### src/rtl/divider_signed_iterative.sv
// Iterative signed/unsigned divider: one non-restoring quotient bit per cycle,
// then a single fix-up cycle for remainder restore and sign correction.
module divider_signed_iterative #(
    parameter int unsigned WORD_WIDTH = 36
) (
    input  logic                  clock,
    input  logic                  reset_n,
    input  logic                  in_valid,
    output logic                  in_ready,
    input  logic [WORD_WIDTH-1:0] dividend,
    input  logic [WORD_WIDTH-1:0] divisor,
    input  logic                  is_signed,
    output logic                  out_valid,
    input  logic                  out_ready,
    output logic [WORD_WIDTH-1:0] quotient,
    output logic [WORD_WIDTH-1:0] remainder,
    output logic                  div_by_zero,
    output logic                  overflow
);

    localparam int unsigned CntW = $clog2(WORD_WIDTH + 1);
    localparam logic [CntW-1:0] IterCount = CntW'(WORD_WIDTH);
    localparam logic [WORD_WIDTH-1:0] MostNeg = {1'b1, {(WORD_WIDTH - 1){1'b0}}};

    typedef enum logic [1:0] {StIdle, StRun, StFix, StDone} state_e;

    state_e                state_q, state_d;
    logic                  ready_q;
    logic [CntW-1:0]       cnt_q;
    logic [WORD_WIDTH:0]   part_q;
    logic [WORD_WIDTH-1:0] quo_q;
    logic [WORD_WIDTH-1:0] dvs_q;
    logic                  neg_quo_q, neg_rem_q;
    logic [WORD_WIDTH-1:0] quot_res_q, rem_res_q;
    logic                  dbz_q, ovf_q;

    logic                  accept;
    logic                  dividend_neg, divisor_neg;
    logic [WORD_WIDTH-1:0] dividend_mag, divisor_mag;
    logic                  zero_div, signed_ovf;
    logic [WORD_WIDTH:0]   shifted, part_next;
    logic [WORD_WIDTH-1:0] quo_next, rem_fix, quo_final, rem_final;

    assign accept       = in_valid && in_ready;
    assign dividend_neg = is_signed && dividend[WORD_WIDTH-1];
    assign divisor_neg  = is_signed && divisor[WORD_WIDTH-1];
    assign dividend_mag = dividend_neg ? -dividend : dividend;
    assign divisor_mag  = divisor_neg ? -divisor : divisor;
    assign zero_div     = (divisor == '0);
    assign signed_ovf   = is_signed && (dividend == MostNeg) && (divisor == '1);

    // Partial remainder stays within (-D, D), so W+1 bits with wraparound suffice.
    assign shifted   = {part_q[WORD_WIDTH-1:0], quo_q[WORD_WIDTH-1]};
    assign part_next = part_q[WORD_WIDTH] ? shifted + {1'b0, dvs_q} : shifted - {1'b0, dvs_q};
    assign quo_next  = {quo_q[WORD_WIDTH-2:0], ~part_next[WORD_WIDTH]};

    assign rem_fix   = part_q[WORD_WIDTH] ? part_q[WORD_WIDTH-1:0] + dvs_q
                                          : part_q[WORD_WIDTH-1:0];
    assign quo_final = neg_quo_q ? -quo_q : quo_q;
    assign rem_final = neg_rem_q ? -rem_fix : rem_fix;

    always_ff @(posedge clock or negedge reset_n) begin
        if (!reset_n) begin
            state_q <= StIdle;
        end else begin
            state_q <= state_d;
        end
    end

    always_comb begin
        state_d = state_q;
        unique case (state_q)
            StIdle: if (accept) state_d = (zero_div || signed_ovf) ? StDone : StRun;
            StRun:  if (cnt_q == CntW'(1)) state_d = StFix;
            StFix:  state_d = StDone;
            StDone: if (out_ready) state_d = StIdle;
            default: state_d = StIdle;
        endcase
    end

    always_comb begin
        in_ready  = (state_q == StIdle) && ready_q;
        out_valid = (state_q == StDone);
    end

    always_ff @(posedge clock or negedge reset_n) begin
        if (!reset_n) begin
            ready_q    <= 1'b0;
            cnt_q      <= '0;
            part_q     <= '0;
            quo_q      <= '0;
            dvs_q      <= '0;
            neg_quo_q  <= 1'b0;
            neg_rem_q  <= 1'b0;
            quot_res_q <= '0;
            rem_res_q  <= '0;
            dbz_q      <= 1'b0;
            ovf_q      <= 1'b0;
        end else begin
            // Holds in_ready low until the first edge after reset release.
            ready_q <= 1'b1;
            unique case (state_q)
                StIdle: begin
                    if (accept) begin
                        if (zero_div) begin
                            quot_res_q <= '1;
                            rem_res_q  <= dividend;
                            dbz_q      <= 1'b1;
                            ovf_q      <= 1'b0;
                        end else if (signed_ovf) begin
                            quot_res_q <= dividend;
                            rem_res_q  <= '0;
                            dbz_q      <= 1'b0;
                            ovf_q      <= 1'b1;
                        end else begin
                            part_q    <= '0;
                            quo_q     <= dividend_mag;
                            dvs_q     <= divisor_mag;
                            cnt_q     <= IterCount;
                            neg_quo_q <= dividend_neg ^ divisor_neg;
                            neg_rem_q <= dividend_neg;
                        end
                    end
                end
                StRun: begin
                    part_q <= part_next;
                    quo_q  <= quo_next;
                    cnt_q  <= cnt_q - CntW'(1);
                end
                StFix: begin
                    quot_res_q <= quo_final;
                    rem_res_q  <= rem_final;
                    dbz_q      <= 1'b0;
                    ovf_q      <= 1'b0;
                end
                default: ;
            endcase
        end
    end

    assign quotient    = quot_res_q;
    assign remainder   = rem_res_q;
    assign div_by_zero = dbz_q;
    assign overflow    = ovf_q;

endmodule

### config.mk
export PLATFORM = ihp-sg13g2
export DESIGN_NAME = divider_signed_iterative
export DESIGN_NICKNAME = d
export VERILOG_FILES = /design/src/rtl/divider_signed_iterative.sv
export SDC_FILE = /design/constraint.sdc
export NUM_CORES = 1
export LEC_CHECK = 0
export BUFFER_PORTS_ARGS = -buffer_cell sg13g2_buf_2
export CAP_MARGIN = 20
export CORE_UTILIZATION = 30
export CTS_BUF_LIST = sg13g2_buf_8
export CTS_CLUSTER_DIAMETER = 120
export CTS_CLUSTER_SIZE = 8
export DETAILED_ROUTE_END_ITERATION = 6
export PLACE_DENSITY = 0.46
export SLEW_MARGIN = 40
export SYNTH_ARGS = -nofsm -noshare
export SYNTH_HDL_FRONTEND = slang
export SYNTH_SLANG_ARGS = --single-unit
### constraint.sdc
create_clock -name clock -period 10.5 [get_ports clock]
set_clock_uncertainty 0.05 [all_clocks]
set_input_delay 1.575 -clock clock [delete_from_list [all_inputs] [get_ports clock]]
set_output_delay 1.575 -clock clock [all_outputs]
set_load 0.01 [all_outputs]
==> results summary, run 1 <==
The number of placement rows came out at 87. The largest stage delay on the critical path is roughly 0.32 ns. The worst setup path is of the input port to flip-flop kind. For this block, wires on Metal2 add up to around 43000 um. The worst-margin pin slew is roughly 0.87 ns. The final cycle utilization of the critical path came out at 51.50%. Counting the fill cells in the layout gives about 7500. The power per cell area came out at between 150 and 200 mW/mm^2.

The clock net in this run drives a total of between 150 and 200 sinks. Gates resized during post-CTS repair numbered 0. The max-cap check violation count came out at 0. The number of max-slew violations in the final report came out at 0. In this run the remaining antenna-violating nets after routing total 0. The number of library cell types mapped by synthesis came out at 38. The maximum clock insertion buffer count is 3. The first-pass GRT wire length is 130600 um. The cell total after placement came out at between 2000 and 3000. The maximum net fanout on the critical path came out at 8. The total buffers and inverters traversed by the critical path came out at 6.

The launching point of the worst reg2reg path is dvs_q[1]$_DFFE_PN0P_. The primary flip-flop cell chosen by synthesis mapping is sg13g2_dfrbpq_1. The tree is rooted in a sg13g2_buf_8. The number of remaining DRC errors came out at 0. The depth of the worst register-to-register path is 16. The amount of wire on Metal3 after detailed routing is between 40000 and 50000 um. The Metal4 layer wire length in the routed design is roughly 2500 um.

The count of cells in the finished layout, fillers not included, comes to roughly 2700. The quantity of hold-fixing buffers added after cts came out at 0. In this run, the number of DRC markers left after iteration 0 of detailed routing was around 1100. The routability-driven placement congestion ratio is approximately 0.50. The beginning of the critical path is divisor[1]. The max-fanout violation count came out at 1. The latest clock arrival within the worst-skew pair came out at 0.35 ns. The routed wirelength normalized by instance count came out at around 32 um. The data arrival time of the critical path came out at 5.58 ns.

The total negative slack came out at 0 ns. The number of nets handed over by synthesis was 2657. The initial antenna violation count came out at 0. The register bit total from synthesis came out at 194. The area growth from synthesis to layout came out at 4.127%. The normalized max-slew margin came out at ~65%. The total power came out at between 5 and 6 mW.

Buffers placed on the I/O ports in this run total about 150. The summed instance area of the synthesized netlist is 0.03293 sq mm. The via-per-instance ratio came out at between 6 and 7. STA classifies the critical path startpoint as an input port. The vertical die dimension is around 370 um.

The number of H-tree branching levels is 5. The global route total overflow is 0. The total die area came out at about 0.13 sq mm. The share of the Yosys chip area taken by registers is about 29%.

The most critical setup path has its endpoint at remainder[12]$_DFFE_PN0P_. The total via count after detailed routing is 18120. Clock-pin slew was measured on the worst setup and hold paths at ~0.030 ns. The inserted tap cell count is 0.

The final reports fail on max-fanout violations. In this run, CTS created clock tree buffers numbering just under 50. The run finished, with violations left. Across every metal layer, demand over resource in global routing totals 8.402%. The number of warnings printed during yosys synthesis came out at 1. Among all stages on the critical path, the largest delay is contributed by sg13g2_or4_1. The worst supply voltage drop on vdd came out at between 3 and 4 mV. The initial cell density of the core is slightly above 30%.

Detailed placement ended at an HPWL of approximately 73000 um. The number of global-route vias before repair was 18030. In the final design database the tool counted 2781 nets. The worst register-to-register path ends at quo_q[0]$_DFFE_PN0P_.

The share of post-route cells with drive strength above 1 came out at under 10%. The largest net degree at the start of global routing is 17. Walking the worst path, the cells encountered are buf_2 -> nor4_2 -> and4_1 -> nand4_1 -> nor4_2 -> nand4_1 -> nor4_2 -> nand4_1 -> or4_1 -> nor3_2 -> nand2b_2 -> nor3_2 -> a21oi_2 -> or2_1 -> a21oi_2 -> buf_1 -> buf_1 -> buf_1 -> buf_1 -> buf_1 -> o21ai_1. TritonCTS built the clock tree. Before antenna repair, the detailed router went through 5 iterations.

The cell count along the critical path came out at 21. Synthesis produced ~2600 cells. The number of diodes came out at 0. The maximum operating frequency came out at around 180 MHz. The category of cells accounting for the largest share of critical-path delay is simple AND/OR/NAND/NOR gates. The min-delay analysis places its worst path in the category flip-flop to flip-flop. The minimum clock period after layout is ~5.4 ns. The count of endpoints failing setup in the final report is 0. By instance count, the cell type seen most on the critical path is sg13g2_buf_1. The static leakage came out at around 4800 nW. STA classifies the critical path endpoint as a flip-flop. The post-CTS setup repair buffer count came out at 0. The core footprint came out at roughly 0.11 sq mm. The I/O pin count came out at about 150. The worst-case register-to-register setup slack came out at 5.45 ns. The chip width is between 300 and 400 um. The data required time of the critical path is about 11 ns.

A synthesized cell averages 12.76 sq um. Summed over all layers, the routed wires come to ~88000 um. Setup repair after global routing left no endpoint under its margin.

The hold violation count in the final report came to 0.
## synthesized netlist by cell type (all sizes together), types with 15 or more instances
cell | number | area [sq um]
a21o | 44 | 560.6
a21oi | 152 | 1395
a221oi | 48 | 696.7
a22oi | 110 | 1193
and2 | 39 | 353.8
and3 | 15 | 190.5
and4 | 18 | 261.3
buf | 322 | 2950
dfrbpq | 194 | 9504
inv | 154 | 838.3
nand2 | 231 | 1687
nand2b | 39 | 359.3
nand3 | 108 | 979.8
nand4 | 46 | 500.8
nor2 | 217 | 1586
nor2b | 20 | 181.4
nor3 | 63 | 600.6
nor4 | 48 | 685.8
o21ai | 315 | 2858
or2 | 40 | 362.9
or3 | 23 | 292.1
or4 | 19 | 275.8
xnor2 | 223 | 3237
xor2 | 69 | 1002
## logic make-up after synthesis
logic type | after synthesis | share of synthesized area (%)
compound gates | 669 | 20.36
xor+xnor | 292 | 12.87
buf+inv | 476 | 11.51
flops | 194 | 28.87
mux | 12 | 0.7219
other cells | 1 | 0.02204
simple gates | 936 | 25.65
## through the flow
| step | hold slack [ns] | setup slack, ns | area [sq um] | utilization (%) |
|---|---|---|---|---|
| 2_1_floorplan | 0.2126 | 5.897 | 32930 | - |
| 3_3_place_gp | 0.2343 | 4.859 | 33120 | 30.45 |
| 3_5_place_dp | 0.2420 | 4.738 | 33120 | 30.45 |
| 4_1_cts | 0.2514 | 5.157 | 34290 | 31.52 |
| 5_1_grt | 0.2600 | 4.743 | 34290 | 31.52 |
| 6_report | 0.2480 | 5.092 | 34290 | 31.52 |
## cells in the final DEF, fill, tap and decap left out, types with 40 or more instances in the layout
| cell | instances |
|---|---|
| sg13g2_o21ai_1 | 315 |
| sg13g2_buf_1 | 243 |
| sg13g2_nand2_1 | 228 |
| sg13g2_xnor2_1 | 223 |
| sg13g2_nor2_1 | 214 |
| sg13g2_dfrbpq_1 | 194 |
| sg13g2_inv_1 | 156 |
| sg13g2_buf_2 | 152 |
| sg13g2_a21oi_1 | 149 |
| sg13g2_a22oi_1 | 110 |
| sg13g2_nand3_1 | 108 |
| sg13g2_xor2_1 | 69 |
| sg13g2_nor3_1 | 59 |
| sg13g2_buf_8 | 49 |
| sg13g2_a221oi_1 | 48 |
| sg13g2_nand4_1 | 46 |
| sg13g2_a21o_1 | 43 |
| sg13g2_or2_1 | 40 |
## flip-flops by register name, summed over array words and instances (netlist names)
name,cells
quotient,36
part_q,37
quo_q,36
neg_quo_q,1
remainder,36
state_q,2
neg_rem_q,1
div_by_zero,1
overflow,1
cnt_q,6
dvs_q,36
ready_q,1
## final cells by class
class                           instances  area, sq um  area share (%)
Inverter                              154        838.3           2.445
Clock buffer                           49         1156           3.371
Timing Repair Buffer                  395         3143           9.165
Multi-Input combinational cell       1909        19630           57.25
Clock inverter                          2        10.89         0.03175
Sequential cell                       194         9504           27.72
Tie cell                                1        7.258         0.02117
## where the power goes
group / switching (mW) / internal [mW]
clock network: 0.229 / 0.343
logic: 1.95 / 1.27
registers: 0.247 / 1.53
## per-layer routing
metal   vias to the layer above  GRT usage (%)  part of all wire [%]
Metal1                     9147              -                     -
Metal4                        2         0.1819                   2.9
Metal3                      415          14.57                    48
Metal5                        -              0                0.0034
Metal2                     8557          19.23                    49
## worst register-to-register path, delay by kind of cell, from the launching register on
kind,cells,stage delay (ns)
compound gates,7,1.44
flops,1,0.27
simple gates,9,3.17
## how the worst min path moves through the flow
stage                     slack, ns  cells after the start                       from                   endpoint
after floorplan                0.21                      1       cnt_q[5]$_DFFE_PN0P_       cnt_q[5]$_DFFE_PN0P_
after global placement         0.23                      2      dvs_q[10]$_DFFE_PN0P_      dvs_q[10]$_DFFE_PN0P_
after detailed placement       0.24                      2  remainder[22]$_DFFE_PN0P_  remainder[22]$_DFFE_PN0P_
after CTS                      0.25                      2  remainder[22]$_DFFE_PN0P_  remainder[22]$_DFFE_PN0P_
after global routing           0.26                      2  remainder[22]$_DFFE_PN0P_  remainder[22]$_DFFE_PN0P_
final                          0.25                      2      dvs_q[10]$_DFFE_PN0P_      dvs_q[10]$_DFFE_PN0P_
No activity file was read; power rests on OpenSTA's default activity.
==> run 2: changes to the inputs <==
- PLACE_DENSITY: 0.46 -> 0.48
- clock period: 10.5 -> 4.95 ns (I/O delays scaled with it)
==> results summary, run 2 (synthesized netlist as in run 1, its figures left out) <==
The initial cell density of the core came out at 30.28% (unchanged). The worst slack after detailed placement is 0.4737 ns (-4.264 ns). The run finished, with violations left. The final worst slack came out at 0.7810 ns (-4.311 ns). STA classifies the critical path startpoint as a flip-flop. The routed wirelength normalized by instance count is 32.19 um (-0.82%).

On the critical path, the stage with the largest delay is an instance of sg13g2_a221oi_1. The initial antenna violation count is 1 (+1). The worst setup path is captured at a flip-flop. The inserted tap cell count is 0 (unchanged).

The clock root buffer master is sg13g2_buf_8. Static timing analysis puts the maximum clock frequency at ~240 MHz. The minimum clock period after layout is about 4.2 ns. The number of flip-flops in the largest register is 37 (unchanged).

The global route total overflow came out at 0 (unchanged). The TritonCTS sink count came out at 194 (unchanged). The routability-driven placement congestion ratio came out at 0.4982 (+0.63%). The largest net degree at the start of global routing was 17 (unchanged).

The total negative slack is 0 ns (unchanged). The count of buffers from port buffering came to 152 (unchanged). Walking the worst path, the cells encountered are buf_1 -> or2_1 -> a221oi_1 -> nand3b_1 -> a21o_2 -> a221oi_1 -> a221oi_1 -> nand4_1 -> nand3_1 -> o21ai_1 -> and4_1 -> a221oi_1 -> nor3_1 -> nand3_1 -> nor4_2 -> nand3_1 -> a221oi_1 -> nand3b_1. The final net count is 2795 (+0.50%). For hold timing, the worst endpoint is dvs_q[32]$_DFFE_PN0P_.

The quantity of hold-fixing buffers added after cts is 0 (unchanged). The first-pass GRT wire length came out at 131700 um (+0.89%). The depth of the worst register-to-register path came to 18 (+2). The total power was 11.80 mW (+110%). The number of H-tree branching levels is 5 (unchanged). The final cycle utilization of the critical path is 84.22%.

The residual antenna-violating net count after detailed routing is 0 (unchanged). The data required time of the critical path is 5.12 ns (-5.55 ns). The total die area came out at 0.1342 sq mm (unchanged).

The max-cap check violation count is 0 (unchanged). The max-fanout violation count was 1 (unchanged). The worst-margin pin slew is 0.5296 ns (-0.3453 ns). The static leakage is 4751 nW (-0.15%). The number of placement rows is 87 (unchanged). The cell area after placement is 0.03324 sq mm (+0.36%). The worst supply voltage drop on vdd is 27.01 mV (+590%).

The cell count along the critical path is 18 (-14%). The largest stage delay on the critical path came out at 0.45 ns (+0.13 ns). In the layout the commonest cells are sg13g2_o21ai_1, sg13g2_buf_1, sg13g2_nand2_1, sg13g2_xnor2_1, sg13g2_nor2_1. TritonCTS built the clock tree.

The launching point of the worst reg2reg path is dvs_q[2]$_DFFE_PN0P_. The area growth from synthesis to layout is 4.491%. The overall global routing resource usage came to 8.432% (+0.030 points).

The number of diodes was 0 (unchanged). The clock transition at the registers of the reported paths came out at 0.03 ns (about the same). The maximum clock insertion buffer count came out at 3 (unchanged). The hold violation count in the final report came out at 0 (unchanged). The startpoint identified for the worst hold timing path is dvs_q[32]$_DFFE_PN0P_. The number of DRC violations after detailed-routing iteration 0 is 1122 (+0.45%). The number of CTS-inserted buffers came to 49 (unchanged). The largest register by flop count is part_q. The number of global-route vias before repair was 18450 (+2.3%).

The number of remaining DRC errors came out at 0 (unchanged). The worst hold slack came out at 0.2412 ns (-0.006834 ns). The core footprint is 0.1088 sq mm (unchanged). By startpoint and endpoint, the worst setup path is classified as flip-flop to flip-flop. Among cell families on the critical path, the largest total delay comes from simple AND/OR/NAND/NOR gates. The worst reg2reg path endpoint is remainder[35]$_DFFE_PN0P_. In this design, the critical path's most frequently occurring cell is sg13g2_a221oi_1. The post-route cell area is 0.03441 sq mm (+0.35%).

The total buffers and inverters traversed by the critical path is 1 (-5). The I/O pin count came out at 153 (unchanged). The detailed-router iteration count before antenna repair is 5 (unchanged). The depth of the worst hold-timing path is 2 (unchanged). The via-per-instance ratio was 6.715 (+0.20%). The checks that failed: max-fanout violations.

The number of instances resized during post-cts repair is 0 (unchanged). The library cell used most frequently in the layout, excluding fill and tap cells, is sg13g2_o21ai_1. Setup repair after global routing left no endpoint under its margin. The total wire length is 87490 um (-0.30%). The min-delay analysis places its worst path in the category flip-flop to flip-flop.

The data arrival time of the critical path is 4.34 ns (-1.24 ns). The count of endpoints failing setup in the final report is 0 (unchanged). The share of post-route cells with drive strength above 1 is 8.756% (+0.21 points). The worst-case register-to-register setup slack is 0.78 ns (-4.67 ns). The power per cell area came out at 342.9 mW/mm^2 (+110%). The number of max-slew violations in the final report came out at 0 (unchanged). The chip width is 366.3 um (unchanged). The post-CTS setup repair buffer count is 0 (unchanged). The total via count after detailed routing is 18250 (+0.72%). The latest clock arrival within the worst-skew pair is 0.34 ns (about the same). The vertical die dimension is 366.3 um (unchanged). The maximum net fanout on the critical path came out at 8 (unchanged). The normalized max-slew margin was 78.88% (+14 points).

The placed wire-length estimate after detailed placement came out at 71800 um (-1.1%).
run 2: area by class of cell:
cell class / instances / area [sq um]
clock buffers: 49 / 1156
clock inverters: 2 / 10.89
fillers: 7445 / 74350
inverters: 154 / 838.3
multi-input cells: 1909 / 19630
flip-flops and latches: 194 / 9504
tie cells: 1 / 7.258
repair buffers: 409 / 3262
run 2: metal layers:
metal	routed length (um)	track usage [%]
Metal2	42730	19.09
Metal5	76	0
Metal3	41920	14.67
Metal4	2758	0.3324
run 2: through the flow:
| step | std cells | utilization, % |
|---|---|---|
| after floorplan | 2580 | - |
| after global placement | 2667 | 30.56 |
| after detailed placement | 2667 | 30.56 |
| after CTS | 2718 | 31.64 |
| after global routing | 2718 | 31.64 |
| final | 2718 | 31.64 |
run 2: worst min-delay path, stage by stage (launching register included):
cell             delay [ns]
sg13g2_dfrbpq_1        0.18
sg13g2_nand2_1         0.04
sg13g2_o21ai_1         0.04
run 2: how the worst max path moves through the flow:
stage / startpoint / to / slack [ns]
after floorplan: dividend[1] / remainder[16]$_DFFE_PN0P_ / 1.18
after global placement: divisor[0] / quotient[6]$_DFFE_PN0P_ / 0.63
after detailed placement: divisor[0] / quotient[6]$_DFFE_PN0P_ / 0.47
after CTS: dvs_q[2]$_DFFE_PN0P_ / remainder[35]$_DFFE_PN0P_ / 0.77
after global routing: dvs_q[2]$_DFFE_PN0P_ / remainder[35]$_DFFE_PN0P_ / 0.36
final: dvs_q[2]$_DFFE_PN0P_ / remainder[35]$_DFFE_PN0P_ / 0.78
run 2: where the power goes:
part,internal [mW],total (mW),switching (mW)
Sequential,3.24,3.79,0.544
Clock,0.727,1.22,0.484
Combinational,2.73,6.79,4.07
==> run 3: changes to the inputs <==
- PLACE_DENSITY: 0.48 -> 0.46
- clock period: 4.95 -> 4.2 ns (I/O delays scaled with it)
==> results summary, run 3 (synthesized netlist as in run 1, its figures left out) <==
The signal on the critical path passes through or3_1 -> nand4_1 -> nor4_2 -> a21o_2 -> a221oi_1 -> buf_1 -> a221oi_1 -> nand4_1 -> nand4_1 -> nand4_1 -> and4_1 -> buf_1 -> a21o_1 -> and4_1 -> or4_1 -> nor4_1 -> nand3_1 -> a221oi_1 -> nand3b_1. The post-route cell area is 0.03481 sq mm (+1.2%). The max-fanout violation count was 1 (unchanged). The overall global routing resource usage came to 8.549% (+0.12 points). The total negative slack was 0 ns (unchanged). The number of global-route vias before repair is 18550 (+0.56%). The hold violation count in the final report is 0 (unchanged).

The final net count came to 2840 (+1.6%). The initial antenna violation count came to 1 (unchanged). The Metal4 layer wire length in the routed design came out at 2568 um (-6.9%).

The post-route non-filler standard cell count came out at 2763 (+1.7%). TritonCTS built the clock tree. The cell area after placement came out at 0.03365 sq mm (+1.2%). The post-CTS setup repair buffer count came out at 0 (unchanged). The worst-margin pin slew came to 0.4776 ns (-0.05203 ns).

The net switching power figure is 6.131 mW (+20%). The count of buffers from port buffering is 152 (unchanged). The number of H-tree branching levels was 5 (unchanged). The cell sitting at the root of the clock tree is a sg13g2_buf_8.

The power per cell area came out at 404.9 mW/mm^2 (+18%). The flow ran to the end, but the final reports show violations. The number of placement rows is 87 (unchanged). The via-per-instance ratio is 6.629 (-1.3%). The largest stage delay on the critical path came out at 0.31 ns (-0.14 ns).

The routed wirelength normalized by instance count is 32.25 um (+0.18%). The library cells used most frequently in the layout, excluding fill and tap cells, are sg13g2_o21ai_1, sg13g2_buf_1, sg13g2_nand2_1, sg13g2_xnor2_1, sg13g2_nor2_1. The switching power share of the total was 43.49% (+0.31 points). The number of CTS-inserted buffers came out at 49 (unchanged). The residual antenna-violating net count after detailed routing is 0 (unchanged). The number of inserted filler cells in the final layout came to 7433 (-0.16%). The share of post-route cells with drive strength above 1 came out at 9.193% (+0.44 points).

The normalized max-slew margin was 80.95% (+2.1 points). The first-pass GRT wire length came to 133000 um (+0.97%). The I/O pin count is 153 (unchanged).

The largest register by flop count is part_q. The number of instances resized during post-cts repair came out at 0 (unchanged). The cell total after placement came to 2712 (+1.7%). The share of power burned in combinational logic is 58.2% (+0.6 points). The worst setup path is of the flip-flop to flip-flop kind.

The core footprint was 0.1088 sq mm (unchanged). The internal power summed over all cells is 7.962 mW (+19%). The chip width is 366.3 um (unchanged). The global route total overflow is 0 (unchanged). The max-cap check violation count came out at 0 (unchanged). The total wire length is 89100 um (+1.8%). The wire length on Metal2 came out at 43010 um (+0.66%).

The data required time of the critical path is 4.37 ns (-0.75 ns). The number of DRC violations after detailed-routing iteration 0 is 1062 (-5.3%). The maximum net fanout on the critical path is 7 (-1). Compared with the post-synthesis result, the final layout area differs by 5.725%. The number of max-slew violations in the final report came out at 0 (unchanged).

STA classifies the critical path startpoint as a flip-flop. The static leakage came out at 4738 nW (-0.29%). By instance count, the cell type seen most on the critical path is sg13g2_nand4_1. The total die area is 0.1342 sq mm (unchanged). The worst slack after detailed placement is 0.1753 ns (-0.2983 ns). The total power is 14.10 mW (+19%). The vertical die dimension is 366.3 um (unchanged). The slowest cell on the critical path is sg13g2_nand4_1. The number of flip-flops in the largest register is 37 (unchanged). The amount of wire on Metal3 after detailed routing is 43470 um (+3.7%). The placed wire-length estimate after detailed placement came out at 74210 um (+3.3%). The total via count after detailed routing is 18320 (+0.35%). The number of diodes came out at 0 (unchanged). The count of endpoints failing setup in the final report came out at 0 (unchanged).

The checks that failed: max-fanout violations. The final worst slack is 0.3773 ns (-0.4037 ns). The worst hold slack is 0.2502 ns (+0.009001 ns).

The inserted tap cell count came out at 0 (unchanged). The worst supply voltage drop on vdd was 13.47 mV (-50%). The clock network fraction of total power came out at 10.1% (-0.2 points). The initial cell density of the core came out at 30.28% (unchanged). The fraction of the core area covered by cells at the end of the flow is 32.01% (+0.37 points). The element type at the critical path end is a flip-flop. The clock transition at the registers of the reported paths is 0.03 ns (about the same). The sequential share of power is 31.6% (-0.5 points). The quantity of hold-fixing buffers added after cts is 0 (unchanged). In this run the worst hold path is classified as flip-flop to flip-flop. The number of remaining DRC errors is 0 (unchanged). The largest net degree at the start of global routing came to 17 (unchanged). Setup repair after global routing left no endpoint under its margin. The routability-driven placement congestion ratio is 0.4927 (-1.1%). The latest clock arrival within the worst-skew pair is 0.35 ns (about the same). Leaving out fill and tap cells, the most frequent cell in the layout is sg13g2_o21ai_1. The maximum clock insertion buffer count is 3 (unchanged). The TritonCTS sink count is 194 (unchanged). The minimum clock period after layout came out at 3.823 ns (-0.3464 ns). The detailed-router iteration count before antenna repair is 5 (unchanged). The maximum operating frequency was 261.6 MHz (+9.1%). The data arrival time of the critical path came out at 4.00 ns (-0.34 ns). The final cycle utilization of the critical path came out at 91.02% (+6.8 points).
==> run 3: metal layers <==
metal / share of wire (%) / GRT usage (%) / vias to the layer above
Metal5: 0.056 / 0 / -
Metal4: 2.9 / 0.08153 / 4
Metal3: 49 / 15.14 / 358
Metal2: 48 / 19.28 / 8665
Metal1: - / - / 9288
==> run 3: layout make-up <==
cell class | instances | area, sq um | share of cell area (%)
Multi-Input combinational cell | 1909 | 19630 | 56.38
Sequential cell | 194 | 9504 | 27.30
Timing Repair Buffer | 454 | 3669 | 10.54
Clock buffer | 49 | 1156 | 3.320
Inverter | 154 | 838.3 | 2.408
Clock inverter | 2 | 10.89 | 0.03127
Tie cell | 1 | 7.258 | 0.02085
==> run 3: worst max-delay path, delay by kind of cell (launching register included) <==
kind / cells / cell delay [ns]
DFF: 1 / 0.30
and+or+nand+nor: 12 / 2.23
buffers and inverters: 2 / 0.28
AOI/OAI and AO/OA: 5 / 0.84
==> run 3: power by group through the flow <==
stage | logic [mW] | clock network [mW] | registers, mW
4_1_cts | 8.20 | 1.45 | 4.47
2_1_floorplan | 6.43 | 0 | 4.08
6_report | 8.21 | 1.43 | 4.46
5_1_grt | 9.11 | 1.54 | 4.57
3_3_place_gp | 8.09 | 0 | 4.49
3_5_place_dp | 8.17 | 0 | 4.49
==> run 3: final timing paths <==
kind,cells past startpoint,slack (ns),start,to
max reg2reg,19,0.38,dvs_q[3]$_DFFE_PN0P_,remainder[35]$_DFFE_PN0P_
min,2,0.25,remainder[22]$_DFFE_PN0P_,remainder[22]$_DFFE_PN0P_
min reg2reg,2,0.25,remainder[22]$_DFFE_PN0P_,remainder[22]$_DFFE_PN0P_
max,19,0.38,dvs_q[3]$_DFFE_PN0P_,remainder[35]$_DFFE_PN0P_
max in group asynchronous,5,2.51,reset_n,quo_q[31]$_DFFE_PN0P_
min in group asynchronous,1,0.55,reset_n,dvs_q[27]$_DFFE_PN0P_
